===== src/rtl/uart_trx.sv =====
// rtl/uart_trx.sv - full-duplex UART transmitter/receiver with runtime parity, stop-bit and prescale config
// Optional macro UART_TRX_LOOPBACK_EN adds a LOOPBACK input that routes the TX line into the RX path.
module uart_trx #(
  parameter int DATA_WIDTH     = 8,
  parameter int PRESCALE_WIDTH = 6
) (
  input  logic                      CLK,
  input  logic                      RST,
  input  logic [DATA_WIDTH-1:0]     TX_IN_P,
  input  logic                      TX_IN_V,
  input  logic                      RX_IN_S,
  input  logic                      PAR_EN,
  input  logic                      PAR_TYP,
  input  logic                      STOP2,
  input  logic [PRESCALE_WIDTH-1:0] Prescale,
`ifdef UART_TRX_LOOPBACK_EN
  input  logic                      LOOPBACK,
`endif
  output logic                      TX_OUT_S,
  output logic                      TX_BUSY,
  output logic [DATA_WIDTH-1:0]     RX_OUT_P,
  output logic                      RX_OUT_V,
  output logic                      PAR_ERR,
  output logic                      FRM_ERR
);

  localparam int PW = PRESCALE_WIDTH;
  localparam int BW = 4;

  typedef enum logic [2:0] {IDLE, START, DATA, PARITY, STOP} state_e;

  logic [PW-1:0] pre_eff;
  assign pre_eff = (Prescale < PW'(8)) ? PW'(8) : Prescale;

  state_e                tx_state_q, tx_state_d;
  logic [PW-1:0]         tx_cnt_q, tx_cnt_d, tx_pre_q, tx_pre_d;
  logic [BW-1:0]         tx_bit_q, tx_bit_d;
  logic [DATA_WIDTH-1:0] tx_data_q, tx_data_d;
  logic                  tx_par_en_q, tx_par_en_d, tx_stop2_q, tx_stop2_d;
  logic                  tx_par_q, tx_par_d;
  logic                  tx_last, tx_serial;

  always_ff @(posedge CLK or posedge RST) begin
    if (RST) begin
      tx_state_q  <= IDLE;
      tx_cnt_q    <= '0;
      tx_pre_q    <= PW'(8);
      tx_bit_q    <= '0;
      tx_data_q   <= '0;
      tx_par_en_q <= 1'b0;
      tx_stop2_q  <= 1'b0;
      tx_par_q    <= 1'b0;
    end else begin
      tx_state_q  <= tx_state_d;
      tx_cnt_q    <= tx_cnt_d;
      tx_pre_q    <= tx_pre_d;
      tx_bit_q    <= tx_bit_d;
      tx_data_q   <= tx_data_d;
      tx_par_en_q <= tx_par_en_d;
      tx_stop2_q  <= tx_stop2_d;
      tx_par_q    <= tx_par_d;
    end
  end

  always_comb begin
    tx_state_d  = tx_state_q;
    tx_cnt_d    = '0;
    tx_pre_d    = tx_pre_q;
    tx_bit_d    = tx_bit_q;
    tx_data_d   = tx_data_q;
    tx_par_en_d = tx_par_en_q;
    tx_stop2_d  = tx_stop2_q;
    tx_par_d    = tx_par_q;
    tx_last     = (tx_cnt_q == tx_pre_q - PW'(1));
    if (tx_state_q != IDLE && !tx_last) tx_cnt_d = tx_cnt_q + PW'(1);
    case (tx_state_q)
      IDLE: begin
        if (TX_IN_V) begin
          tx_state_d  = START;
          tx_bit_d    = '0;
          tx_data_d   = TX_IN_P;
          tx_pre_d    = pre_eff;
          tx_par_en_d = PAR_EN;
          tx_stop2_d  = STOP2;
          tx_par_d    = (^TX_IN_P) ^ PAR_TYP;
        end
      end
      START: if (tx_last) tx_state_d = DATA;
      DATA: begin
        // Data shifts out of bit 0 so the line never needs a variable bit select.
        if (tx_last) begin
          tx_data_d = tx_data_q >> 1;
          if (tx_bit_q == BW'(DATA_WIDTH - 1)) begin
            tx_bit_d   = '0;
            tx_state_d = tx_par_en_q ? PARITY : STOP;
          end else begin
            tx_bit_d = tx_bit_q + BW'(1);
          end
        end
      end
      PARITY: if (tx_last) tx_state_d = STOP;
      STOP: begin
        if (tx_last) begin
          if (tx_stop2_q && tx_bit_q == '0) tx_bit_d = BW'(1);
          else tx_state_d = IDLE;
        end
      end
      default: tx_state_d = IDLE;
    endcase
  end

  always_comb begin
    tx_serial = 1'b1;
    case (tx_state_q)
      START:   tx_serial = 1'b0;
      DATA:    tx_serial = tx_data_q[0];
      PARITY:  tx_serial = tx_par_q;
      default: tx_serial = 1'b1;
    endcase
  end

  assign TX_OUT_S = tx_serial;
  assign TX_BUSY  = (tx_state_q != IDLE);

  logic rx_in_sel;
`ifdef UART_TRX_LOOPBACK_EN
  assign rx_in_sel = LOOPBACK ? tx_serial : RX_IN_S;
`else
  assign rx_in_sel = RX_IN_S;
`endif

  state_e                rx_state_q, rx_state_d;
  logic [1:0]            rx_sync_q;
  logic                  rx_prev_q;
  logic [PW-1:0]         rx_cnt_q, rx_cnt_d, rx_pre_q, rx_pre_d;
  logic [BW-1:0]         rx_bit_q, rx_bit_d;
  logic [DATA_WIDTH-1:0] rx_data_q, rx_data_d, rx_out_p_q, rx_out_p_d;
  logic                  rx_par_en_q, rx_par_en_d, rx_par_typ_q, rx_par_typ_d;
  logic                  rx_par_bit_q, rx_par_bit_d, rx_s0_q, rx_s0_d, rx_s1_q, rx_s1_d;
  logic                  rx_out_v_q, rx_out_v_d, par_err_q, par_err_d, frm_err_q, frm_err_d;
  logic                  rx_s, rx_fall, rx_last, smp_a, smp_b, smp_c, maj, par_bad;
  logic [PW-1:0]         half;

  assign rx_s    = rx_sync_q[1];
  assign rx_fall = rx_prev_q & ~rx_s;
  assign rx_last = (rx_cnt_q == rx_pre_q - PW'(1));
  assign half    = rx_pre_q >> 1;
  assign smp_a   = (rx_cnt_q == half - PW'(1));
  assign smp_b   = (rx_cnt_q == half);
  assign smp_c   = (rx_cnt_q == half + PW'(1));
  assign maj     = (rx_s0_q & rx_s1_q) | (rx_s0_q & rx_s) | (rx_s1_q & rx_s);
  assign par_bad = rx_par_en_q & (rx_par_bit_q != ((^rx_data_q) ^ rx_par_typ_q));

  always_ff @(posedge CLK or posedge RST) begin
    if (RST) begin
      rx_sync_q    <= 2'b11;
      rx_prev_q    <= 1'b1;
      rx_state_q   <= IDLE;
      rx_cnt_q     <= '0;
      rx_pre_q     <= PW'(8);
      rx_bit_q     <= '0;
      rx_data_q    <= '0;
      rx_out_p_q   <= '0;
      rx_par_en_q  <= 1'b0;
      rx_par_typ_q <= 1'b0;
      rx_par_bit_q <= 1'b0;
      rx_s0_q      <= 1'b1;
      rx_s1_q      <= 1'b1;
      rx_out_v_q   <= 1'b0;
      par_err_q    <= 1'b0;
      frm_err_q    <= 1'b0;
    end else begin
      rx_sync_q    <= {rx_sync_q[0], rx_in_sel};
      rx_prev_q    <= rx_s;
      rx_state_q   <= rx_state_d;
      rx_cnt_q     <= rx_cnt_d;
      rx_pre_q     <= rx_pre_d;
      rx_bit_q     <= rx_bit_d;
      rx_data_q    <= rx_data_d;
      rx_out_p_q   <= rx_out_p_d;
      rx_par_en_q  <= rx_par_en_d;
      rx_par_typ_q <= rx_par_typ_d;
      rx_par_bit_q <= rx_par_bit_d;
      rx_s0_q      <= rx_s0_d;
      rx_s1_q      <= rx_s1_d;
      rx_out_v_q   <= rx_out_v_d;
      par_err_q    <= par_err_d;
      frm_err_q    <= frm_err_d;
    end
  end

  always_comb begin
    rx_state_d   = rx_state_q;
    rx_cnt_d     = (rx_state_q == IDLE || rx_last) ? '0 : rx_cnt_q + PW'(1);
    rx_pre_d     = rx_pre_q;
    rx_bit_d     = rx_bit_q;
    rx_data_d    = rx_data_q;
    rx_out_p_d   = rx_out_p_q;
    rx_par_en_d  = rx_par_en_q;
    rx_par_typ_d = rx_par_typ_q;
    rx_par_bit_d = rx_par_bit_q;
    rx_s0_d      = smp_a ? rx_s : rx_s0_q;
    rx_s1_d      = smp_b ? rx_s : rx_s1_q;
    rx_out_v_d   = 1'b0;
    par_err_d    = 1'b0;
    frm_err_d    = 1'b0;
    case (rx_state_q)
      IDLE: begin
        // The edge-detect cycle is bit-relative count 0, so the next cycle is count 1.
        if (rx_fall) begin
          rx_state_d   = START;
          rx_cnt_d     = PW'(1);
          rx_bit_d     = '0;
          rx_pre_d     = pre_eff;
          rx_par_en_d  = PAR_EN;
          rx_par_typ_d = PAR_TYP;
        end
      end
      START: begin
        if (smp_c && maj) begin
          rx_state_d = IDLE;
          rx_cnt_d   = '0;
        end else if (rx_last) begin
          rx_state_d = DATA;
        end
      end
      DATA: begin
        if (smp_c) rx_data_d = {maj, rx_data_q[DATA_WIDTH-1:1]};
        if (rx_last) begin
          if (rx_bit_q == BW'(DATA_WIDTH - 1)) begin
            rx_bit_d   = '0;
            rx_state_d = rx_par_en_q ? PARITY : STOP;
          end else begin
            rx_bit_d = rx_bit_q + BW'(1);
          end
        end
      end
      PARITY: begin
        if (smp_c) rx_par_bit_d = maj;
        if (rx_last) rx_state_d = STOP;
      end
      STOP: begin
        // Leave mid stop bit so a start edge immediately after it is still seen.
        if (smp_c) begin
          rx_state_d = IDLE;
          rx_cnt_d   = '0;
          par_err_d  = par_bad;
          frm_err_d  = ~maj;
          if (maj && !par_bad) begin
            rx_out_p_d = rx_data_q;
            rx_out_v_d = 1'b1;
          end
        end
      end
      default: rx_state_d = IDLE;
    endcase
  end

  assign RX_OUT_P = rx_out_p_q;
  assign RX_OUT_V = rx_out_v_q;
  assign PAR_ERR  = par_err_q;
  assign FRM_ERR  = frm_err_q;

endmodule


===== config.mk =====
export PLATFORM = ihp-sg13g2
export DESIGN_NAME = uart_trx
export DESIGN_NICKNAME = d
export VERILOG_FILES = /design/src/rtl/uart_trx.sv
export SDC_FILE = /design/constraint.sdc
export NUM_CORES = 1
export LEC_CHECK = 0
export CAP_MARGIN = 20
export CORE_AREA = 20 20 141 144
export CTS_CLUSTER_DIAMETER = 80
export DETAILED_ROUTE_END_ITERATION = 10
export DIE_AREA = 0 0 161 164
export DONT_BUFFER_PORTS = 1
export GPL_ROUTABILITY_DRIVEN = 1
export GPL_TIMING_DRIVEN = 0
export PLACE_DENSITY = 0.79
export REMOVE_ABC_BUFFERS = 1
export SYNTH_ARGS = -nofsm -noshare
export SYNTH_HDL_FRONTEND = slang
export SYNTH_SLANG_ARGS = --single-unit
export TNS_END_PERCENT = 1

===== constraint.sdc =====
create_clock -name CLK -period 4.7 [get_ports CLK]
set_input_delay 0.705 -clock CLK [delete_from_list [all_inputs] [get_ports CLK]]
set_output_delay 0.705 -clock CLK [all_outputs]
set_load 0.02 [all_outputs]

# Word level (Yosys, flattened, before mapping)
# Index checks and enable logic that the tools add are counted.
[word_totals]
input_bits = 21
regBits = 76
[op_classes]
order_cmp = 1
n_addsub = 8
n_eq_ne = 30
n_reduce_logical = 26
bitwise = 11
muxes = 46
[ops]
columns = ["cell", "count"]
rows = [
  ["3-bit 2-to-1 mux", 16],
  ["6-bit 2-to-1 mux", 6],
  ["4-bit 2-to-1 mux", 8],
  ["3-bit one-hot mux with 5 select lines", 2],
  ["2-bit inequality test, second input constant", 13],
  ["6-bit == test", 4],
  ["6-bit one-hot mux with 3 select lines", 1],
  ["8-bit 2-to-1 mux", 2],
  ["8-bit one-hot mux with 2 select lines", 1],
  ["8-bit parity", 2],
  ["6-bit by 1-bit adder with 6-bit output, second input constant", 2],
  ["3-bit by 2-bit == test with 1-bit output, second input constant", 4],
  ["4-bit one-hot mux with 3 select lines", 1],
  ["6-bit by 1-bit subtractor with 6-bit output, second input constant", 2],
  ["3-bit AND reduction", 3],
  ["4-bit by 1-bit adder with 4-bit output, second input constant", 2],
  ["4-bit by 3-bit == test with 1-bit output, second input constant", 2],
  ["4-bit one-hot mux with 2 select lines", 1],
  ["2-bit AND reduction", 4],
  ["1-bit 2-to-1 mux", 7],
  ["7-bit AND reduction", 1],
  ["5-bit by 1-bit adder with 6-bit output, second input constant", 1],
  ["3-bit by 1-bit == test with 1-bit output, second input constant", 2],
  ["3-bit == test, second input constant", 2],
  ["other kinds (19)", 33],
]

# Logic depth before layout (Yosys ltp)
# Gate-level depths: netlist (run 1).
[depth]
depth_word = 9
depth_mapped = 9

# Worst setup path before layout (run 1)
# OpenSTA, ideal clock, no wires.
[synth_path]
path_kind = "flip-flop to flip-flop"
start = "register rx_pre_q[4]"
end = "register rx_data_q[1]"
period_less_slack_ns = 1.425
arrival_time_ns = 1.307
setup_slack_ns = 3.275
path_stages_with_launch = 10
required_ns = 4.582
path_cell_list = "dfrbpq_1 -> buf_8 -> xor2_1 -> mux2_1 -> a221oi_1 -> or2_1 -> buf_8 -> nor2_2 -> buf_8 -> mux2_1"
[synth_between]
elab_chain_len = 3
[synth_lines]
columns = ["element", "line_no", "source"]
rows = [
  ["start: declaration", "135", "logic [PW-1:0] rx_cnt_q, rx_cnt_d, rx_pre_q, rx_pre_d;"],
  ["start signal: assignment", "177", "rx_pre_q <= rx_pre_d;"],
  ["5-bit by 1-bit adder with 6-bit output", "150", "assign smp_c = (rx_cnt_q == half + PW'(1));"],
  ["6-bit == test", "150", ""],
  ["2-bit AND reduction (no source line)", "--", ""],
  ["end signal: assignment", "179", "rx_data_q <= rx_data_d;"],
  ["end: declaration", "137", "logic [DATA_WIDTH-1:0] rx_data_q, rx_data_d, rx_out_p_q, rx_out_p_d;"],
]
# Every way passes these cells.
# A chain may end at the register's enable or synchronous reset.

# Final worst setup path (run 1)
[layout_path]
start = "register rx_pre_q[3]"
end = "register rx_cnt_q[0]"
[layout_between]
elab_chain_len = 6
elab_cells_between_ends = 11
[layout_lines]
columns = ["element", "line_no", "source"]
rows = [
  ["6-bit by 1-bit subtractor with 6-bit output", "146", "assign rx_last = (rx_cnt_q == rx_pre_q - PW'(1));"],
  ["6-bit == test", "146", ""],
  ["1-bit logical OR", "194", "rx_cnt_d = (rx_state_q == IDLE || rx_last) ? '0 : rx_cnt_q + PW'(1);"],
  ["6-bit 2-to-1 mux", "194", ""],
  ["6-bit 2-to-1 mux, on equally long branches", "244, 210, 220", ""],
  ["6-bit one-hot mux with 3 select lines *", "207", "case (rx_state_q)"],
  ["net rx_cnt_d[0]", "135", ""],
  ["end signal: assignment", "176", "rx_cnt_q <= rx_cnt_d;"],
  ["end: declaration", "135", ""],
]
# Mark *: on every way through the listed nets, which the timed path passes. The rest lies on a longest branch.

==> run metrics, run 1 <==
pin count of the biggest net entering global routing 17; clock root cell buf_4; global placement routability congestion a little over 0.5; Compound-Gate Fraction of Synth Area approximately 7.0%; R2R cell count 7; unrepaired setup endpoints after global routing false; layout net count about 480; Die W about 160 um; drc violations 0; initial antenna violation count 0; Yosys Warn Count 1; Worst Hold Path Cells 0; # IOs 34; clock tree sinks 76; xor and xnor fraction of the mapped netlist area just over 7%; Setup TNS 0 ns; drt first pass iters 4; Vias just over 3,000; crit path max fanout 8; status complete, but fails checks; clock slew at reported path FFs around 0.03 ns; Die H roughly 160 um; critical path capture point type flop; Netlist cell types 35; post-DP HPWL between 9000 and 10,000 um; synth-to-layout area growth 3.98%; worst hold slack roughly 0.2 ns; multiplexer share of the synthesized area 10.4%; post-synthesis cell count ~440; max-fanout violation count 1; CP startpoint kind flop; Power Density roughly 290 mW/mm^2; Critical Path AT 1.97 ns; Worst EP required approximately 4.9 ns; Post-Syn Area between 0.007 and 0.008 mm^2; post-CTS sizing 0; first-pass GRT wire length 20,000 um; GR Overflow Total 0; Period Utilization, post-route 37.8%; vias in the first global route about 3,200; IO Port Bufs 0; average cell area after synthesis ~17 um^2; layout cell share with drive strength beyond 1 about 5.2%; most common cell after layout, fill and taps aside dfrbpq_1; Max Slew Vio Count 0; core box area around 0.015 mm^2; leak pwr ~460 nW; fin cells roughly 460; CTS tree built; H-tree lvl count 4; Num CTS Buffers 17; Via density approximately 6.7; ys flop type dfrbpq_1; RR Endpoint rx_cnt_q[0]; cts hold-fix bufs 0; Initial Util between 50% and 60%; ANT cells 0; Antenna Nets Post-Route 0; Worst Tran Pin Value 0.319 ns; DIE AREA approximately 0.026 mm^2; DR WL/cell 26.3 um; failing checks max-fanout violations; Final Hold Vio Count 0; crit path launch rx_pre_q[3]; Slew headroom between 80% and 90%; RR Startpoint rx_pre_q[3]; gr usage total 6.58%; worst skew pair latency between 0.3 and 0.4 ns; Simple-Gate Fraction of Synth Area 20.7%; Detailed Route Iter0 Violations ~90; most frequent cells in the layout 76 x dfrbpq_1, 43 x mux2_1, 37 x nor2_1; main combinational cell family by area after synthesis simple AND/OR/NAND/NOR gates; Clock Path Buffers 2; crit path capture rx_cnt_q[0]; Fin Clk Skew ~0.0050 ns; Final setup violation count 0; Cells after DPL between 400 and 500; fmax roughly 560 MHz; Tmin final between 1.5 and 2 ns; Seq/Total Area, Yosys between 40% and 50%; MaxCap Viol Count 0; Rows 32; total wire length 12,200 um; # Post-CTS Setup Buffers 0; min-delay worst type reg -> reg; Yosys reg bits 76; critical path class reg -> reg; Max IR drop VDD roughly 0.005 V; n_taps 0; reg2reg setup slack roughly 3 ns
-- synthesized netlist by cell type (11+ instances only) --
cell       n  share of area [%]
a21oi_1   13                1.5
buf_1     14                1.3
dfrbpq_1  76                 49
inv_1     28                2.0
mux2_1    43                 10
nand2_1   26                2.5
nand2b_1  12                1.4
nand3_1   18                2.1
nand4_1   11                1.6
nor2_1    37                3.5
nor2b_1   23                2.7
nor3_1    12                1.4
o21ai_1   24                2.8
xnor2_1   27                5.1
xor2_1    11                2.1
-- worst min-delay path by stage --
| stage | slack (ns) | to | from |
|---|---|---|---|
| after global routing | 0.20 | rx_sync_q[1] | rx_sync_q[0] |
| after detailed placement | 0.18 | rx_sync_q[1] | rx_sync_q[0] |
| after floorplan | 0.18 | rx_sync_q[1] | rx_sync_q[0] |
| after global placement | 0.18 | rx_sync_q[1] | rx_sync_q[0] |
| after CTS | 0.20 | rx_sync_q[1] | rx_sync_q[0] |
| final | 0.19 | rx_sync_q[1] | rx_sync_q[0] |
-- cells by family (layout without fill, tap and decap cells) --
logic type	Yosys count	count (layout)
AND/OR/NAND/NOR	176	176
flip-flops	76	76
buffers and inverters	57	77
AO/OA/AOI/OAI	52	52
multiplexers	44	44
XOR/XNOR	38	38
-- final cells by class --
class                      count  area [um^2]
fill                         788         6600
multi-input combinational    310         3480
timing repair buffer          28          203
sequential                    76         3720
clock inverter                 4         21.8
inverter                      28          152
clock buffer                  17          392
-- routing by layer --
layer / GRT usage, % / wire length (um)
Metal2: 17.4 / 6820
Metal4: 0.282 / 355
Metal3: 9.66 / 5020
Metal5: 0 / 0
-- stage by stage --
stage	cell area, um^2	utilization, %	setup slack (ns)	total power, mW
4_1_cts	7970	54.7	2.93	2.28
2_1_floorplan	7350	-	2.47	1.69
5_1_grt	7970	54.7	2.76	2.39
3_3_place_gp	7350	50.5	2.04	1.79
3_5_place_dp	7560	51.9	2.91	1.84
6_report	7970	54.7	2.92	2.27
-- where the power goes --
group	total (mW)	internal, mW	switching [mW]
logic	0.614	0.286	0.328
clock network	0.429	0.259	0.169
registers	1.23	1.12	0.109
total	2.27	1.66	0.606
-- registers in the layout (all words and copies together) (netlist names), 2 cells and up --
name and count:
tx_state_q 3, rx_pre_q 6, rx_sync_q 2, tx_pre_q 6
rx_bit_q 4, tx_bit_q 4, rx_data_q 8, tx_cnt_q 6
RX_OUT_P 8, tx_data_q 8, rx_cnt_q 6, rx_state_q 3
-- worst max-delay path: stages, from the launching register on --
cell,delay [ns]
dfrbpq_1,0.22
buf_1,0.20
xnor2_1,0.24
nor2_1,0.09
a221oi_1,0.27
or3_2,0.18
nand3_1,0.28
o21ai_1,0.15
Note: power is estimated with default switching activity, not from simulation.
==> inputs of run 2 (changes only) <==
ABC_AREA = 1   (was not set)
CORE_AREA = 20 20 140 143   (was 20 20 141 144)
DIE_AREA = 0 0 160 163   (was 0 0 161 164)
clock period = 1.7 ns   (was 4.7 ns; I/O delays follow)
==> run metrics, run 2 <==
critical path capture point type flop; Logic pwr share roughly 28%; Yosys reg bits 76; clock tree sinks 76; Int Power about 4.5 mW; layout cell share with drive strength beyond 1 approximately a tenth; Via density 6.07; Psw 1.86 mW; DR WL/cell between 20 and 25 um; Vias about 3,300; crit path max fanout 8; fin area approximately 0.0081 mm^2; status complete, but fails checks; Yosys Warn Count 1; main combinational cell family by area after synthesis simple AND/OR/NAND/NOR gates; DIE AREA between 0.02 and 0.03 mm^2; max-fanout violation count 1; top cells by area, synth dfrbpq_1 49%, nand2_1 10%, o21ai_1 7.6%; Num CTS Buffers 17; Worst EP required between 1.5 and 2 ns; Clock Path Buffers 2; crit-path cells inv_1, nand2_1, nand3_1, nand2_2, nand2_1, nor2_2, nand3_1, nor2b_2, nand3_1, buf_2, buf_4, o21ai_1; area leader, netlist dfrbpq_1; Tmin final approximately 1.5 ns; global placement routability congestion ~0.5; switching share of power roughly 29%; most common cell after layout, fill and taps aside nand2_1; xor and xnor fraction of the mapped netlist area 7.06%; most used cell, CP nand3_1; placed cell area 0.00753 mm^2; Critical Path AT between 1.5 and 2 ns; Final setup violation count 0; core box area between 0.01 and 0.015 mm^2; most frequent cells in the layout 107 x nand2_1, 74 x dfrbpq_1, 64 x o21ai_1; total wire length 12,000 um; # IOs 34; failing checks max-fanout violations; clock root cell buf_4; Setup TNS 0 ns; fmax between 600 and 700 MHz; wl on Metal2 between 6000 and 7000 um; Netlist cell types 26; Antenna Nets Post-Route 0; post-DP HPWL between 9000 and 10,000 um; initial antenna violation count 0; gr usage total under 10%; ANT cells 0; Period Utilization, post-route about nine tenths; Detailed Route Iter0 Violations 154; Worst Tran Pin Value roughly 0.31 ns; largest stage delay on the critical path between 0.2 and 0.25 ns; Max IR drop VDD between 0.01 and 0.015 V; worst skew pair latency around 0.33 ns; post-synthesis cell count about 510; Die H 163 um; min-delay worst type in -> reg; GR Overflow Total 0; Initial Util 54.3%; synth-to-layout area growth 6.18%; Metal3 routed WL roughly 4700 um; Final Hold Vio Count 0; MaxCap Viol Count 0; worst setup margin 0.153 ns; Fin Clk Skew about 0.0040 ns; Simple-Gate Fraction of Synth Area roughly a quarter; Max Slew Vio Count 0; post-synth top area share 48.9%; Die W 160 um; CTS tree built; clock slew at reported path FFs 0.03 ns; critical path class reg -> reg; layout net count 569; register share of total power a little over half; Rows 31; average cell area after synthesis between 10 and 15 um^2; H-tree lvl count 4; first-pass GRT wire length about 20,000 um; Slew headroom 87.4%; multiplexer share of the synthesized area under 10%; top-count cell post-synth nand2_1; n_taps 0; IO Port Bufs 0; vias in the first global route ~3,200; worst hold slack about 0.022 ns; ys flop type dfrbpq_1; Post-Syn Area around 0.0076 mm^2; Compound-Gate Fraction of Synth Area 9.85%; wire length on Metal4 about 430 um; drt first pass iters 4; pin count of the biggest net entering global routing 17; total power about 6.4 mW; Critical Path Slowest Stage Cell dfrbpq_2; Clock power frac a little under a fifth; pre-CTS setup slack -0.138 ns; drc violations 0; leak pwr around 410 nW; Seq/Total Area, Yosys between 40% and 50%; CP startpoint kind flop; Commonest cells post-synth 109 x nand2_1, 76 x dfrbpq_1, 64 x o21ai_1; Power Density 791 mW/mm^2
==> run 2: final cells by class <==
class | count | area [um^2]
fill | 765 | 5930
clock inverter | 4 | 21.8
sequential | 76 | 3730
timing repair buffer | 38 | 312
clock buffer | 17 | 392
inverter | 60 | 328
multi-input combinational | 355 | 3300
==> run 2: cell families (layout without fill, tap and decap cells) <==
logic type,Yosys count,after routing
multiplexers,6,6
XOR/XNOR,37,37
flip-flops,76,76
AND/OR/NAND/NOR,230,230
AO/OA/AOI/OAI,82,82
buffers and inverters,81,119
==> run 2: per-stage QoR <==
stage                     cells  util (%)
after CTS                   541      56.9
after global placement      491      52.4
after detailed placement    518      53.8
after floorplan             491         -
final                       550      57.7
after global routing        550      57.7
==> run 2: path summary, 6_finish.rpt <==
| path | startpoint | endpoint | slack (ns) | cells after the start |
|---|---|---|---|---|
| worst max register to register | rx_pre_q[1] | RX_OUT_P[2] | 0.15 | 12 |
| min in group asynchronous | RST | tx_stop2_q | 0.37 | 3 |
| worst min register to register | rx_sync_q[0] | rx_sync_q[1] | 0.21 | 0 |
| max in group asynchronous | RST | tx_data_q[1] | 0.97 | 4 |
| worst max-delay path | rx_pre_q[1] | RX_OUT_P[2] | 0.15 | 12 |
| worst min-delay path | PAR_EN | tx_par_en_q | 0.02 | 2 |
==> run 2: power by group through the flow <==
stage / combinational [mW] / clock (mW) / sequential [mW]
floorplan: 1.42 / 0 / 3.33
global placement: 1.65 / 0 / 3.39
detailed placement: 1.77 / 0 / 3.41
CTS: 1.79 / 1.21 / 3.38
global route: 2.06 / 1.28 / 3.43
finish: 1.81 / 1.18 / 3.39
==> run 2: repair_timing <==
action / in CTS / in global routing
endpoints found under the setup margin: 8 / 31
hold endpoints to repair: 1 / 0
cloned: 0 / 0
hold buffers: 1 / 0
pin swaps: 0 / 2
setup buffers: 1 / 9
resized for setup: 2 / 11
==> run 2: critical path: cells and delay by family (launching register included) <==
kind	cells	cell delay (ns)
flip-flops	1	0.24
AND/OR/NAND/NOR	8	0.72
buffers and inverters	3	0.32
AO/OA/AOI/OAI	1	0.11
==> run 2: metal layers <==
layer	track usage [%]	part of all wire, %
Metal3	9.23	40
Metal2	17.8	57
Metal4	0	3.6
Metal5	0	0
==> inputs of run 3 (changes only) <==
CORE_AREA = 24 24 144 147   (was 20 20 140 143)
DIE_AREA = 0 0 168 171   (was 0 0 160 163)
==> run metrics, run 3 (synthesis gave the netlist of run 2 again) <==
Antenna Nets Post-Route 0; Period Utilization, post-route about nine tenths; critical path capture point type flop; gr busiest metal Metal2; Via density about 6.0; final core utilization around 57%; DR WL/cell around 22 um; Max Slew Vio Count 0; crit-path cells inv_1, nand2_1, nand3_1, nand2_1, nand2_1, nor2_2, nand3_1, buf_4, nor2b_2, nand3_1, buf_2, buf_2, o21ai_1; critical path class reg -> reg; Final setup violation count 0; Critical Path Slowest Stage Cell dfrbpq_2; total wire length about 12,000 um; core box area 0.0141 mm^2; Fin Clk Skew approximately 0.0025 ns; gr usage total 5.98%; Metal2 usage approximately 16%; pin count of the biggest net entering global routing 17; most common cell after layout, fill and taps aside nand2_1; Slew headroom around 89%; n_taps 0; clock slew at reported path FFs approximately 0.030 ns; # fillers roughly 760; Metal4 GRT Util less than 1%; synth-to-layout area growth 5.94%; layout net count approximately 570; largest stage delay on the critical path roughly 0.25 ns; Worst Tran Pin Value 0.286 ns; Die H 171 um; Critical Path AT 1.74 ns; global placement routability congestion 0.498; Max IR drop VDD 0.00748 V; max-fanout violation count 1; first-pass GRT wire length 19,900 um; fmax 651 MHz; IO Port Bufs 0; worst hold slack ~0.024 ns; H-tree lvl count 4; leak pwr about 410 nW; Clock Path Buffers 2; min-delay worst type in -> reg; # IOs 34; Initial Util 54.1%; drt first pass iters 4; Num CTS Buffers 17; unrepaired setup endpoints after global routing false; most frequent cells in the layout 108 x nand2_1, 70 x dfrbpq_1, 64 x o21ai_1; Tmin final around 1.5 ns; ANT cells 0; MaxCap Viol Count 0; GR Overflow Total 0; Rows 31; post-DP HPWL ~9300 um; clock root cell buf_4; DIE AREA 0.0287 mm^2; placed cell area 0.00753 mm^2; Die W approximately 170 um; drc violations 0; CTS tree built; crit path max fanout 8; Final Hold Vio Count 0; initial antenna violation count 0; fin area ~0.008 mm^2; status complete, but fails checks; Worst EP required 1.90 ns; clock tree sinks 76; CP startpoint kind flop; Detailed Route Iter0 Violations roughly 240; Vias approximately 3,300; total power roughly 6.4 mW; layout cell share with drive strength beyond 1 approximately a tenth; Metal3 usage under 10%; Power Density a little under 800 mW/mm^2; vias in the first global route approximately 3,300; worst skew pair latency ~0.33 ns; failing checks max-fanout violations
run 3: cell count changes in the layout (fill, tap and decap cells not counted):
cell and change:
nand2_2 -1, dfrbpq_2 +4, buf_1 -5, buf_2 +2, nand2_1 +1, dfrbpq_1 -4
nor2_1 +1, nor2_2 -1
run 3: final timing paths:
check / startpoint / endpoint / slack, ns / cells past startpoint
max: rx_pre_q[1] / RX_OUT_P[1] / 0.16 / 13
min: PAR_EN / rx_par_en_q / 0.02 / 2
max reg2reg: rx_pre_q[1] / RX_OUT_P[1] / 0.16 / 13
min reg2reg: rx_sync_q[0] / rx_sync_q[1] / 0.20 / 0
max in group asynchronous: RST / rx_par_en_q / 1.02 / 3
min in group asynchronous: RST / tx_data_q[1] / 0.27 / 2
run 3: what timing repair did:
action                                  4_1_cts  5_1_grt
gates resized for setup                       2       13
endpoints found under the hold margin         1        0
setup buffers                                 3        4
pin swaps                                     0        2
endpoints found under the setup margin       15       26
hold buffers                                  1        0
run 3: power by group:
group / total [mW] / internal (mW) / switching [mW]
clock network: 1.17 / 0.715 / 0.452
logic: 1.82 / 0.714 / 1.11
registers: 3.40 / 3.12 / 0.286
run 3: final cells by class:
type,instances,area (um^2),share of cell area (%)
Sequential cell,76,3730,46.3
Multi-Input combinational cell,355,3290,40.8
Clock buffer,17,392,4.86
Inverter,60,328,4.07
Timing Repair Buffer,35,294,3.65
Clock inverter,4,21.8,0.270
run 3: stage by stage:
stage	cells	setup slack, ns	setup TNS [ns]
global placement	491	-0.523	-40.97
detailed placement	518	-0.123	-1.16
CTS	543	0.00702	0
floorplan	491	-0.0840	-6.39
finish	547	0.165	0
global route	547	0.000919	0
run 3: metal layers:
metal | wire [um] | part of all wire [%] | vias up
Metal1 | - | - | 1759
Metal2 | 6730 | 56 | 1456
Metal3 | 4880 | 40 | 91
Metal4 | 447 | 3.7 | 0
Metal5 | 0 | 0 | -
run 3: worst max-delay path, delay by kind of cell, from the launching register on:
family                 cells  cell delay (ns)
buffers and inverters      4             0.45
flip-flops                 1             0.25
AND/OR/NAND/NOR            8             0.61
AO/OA/AOI/OAI              1             0.09
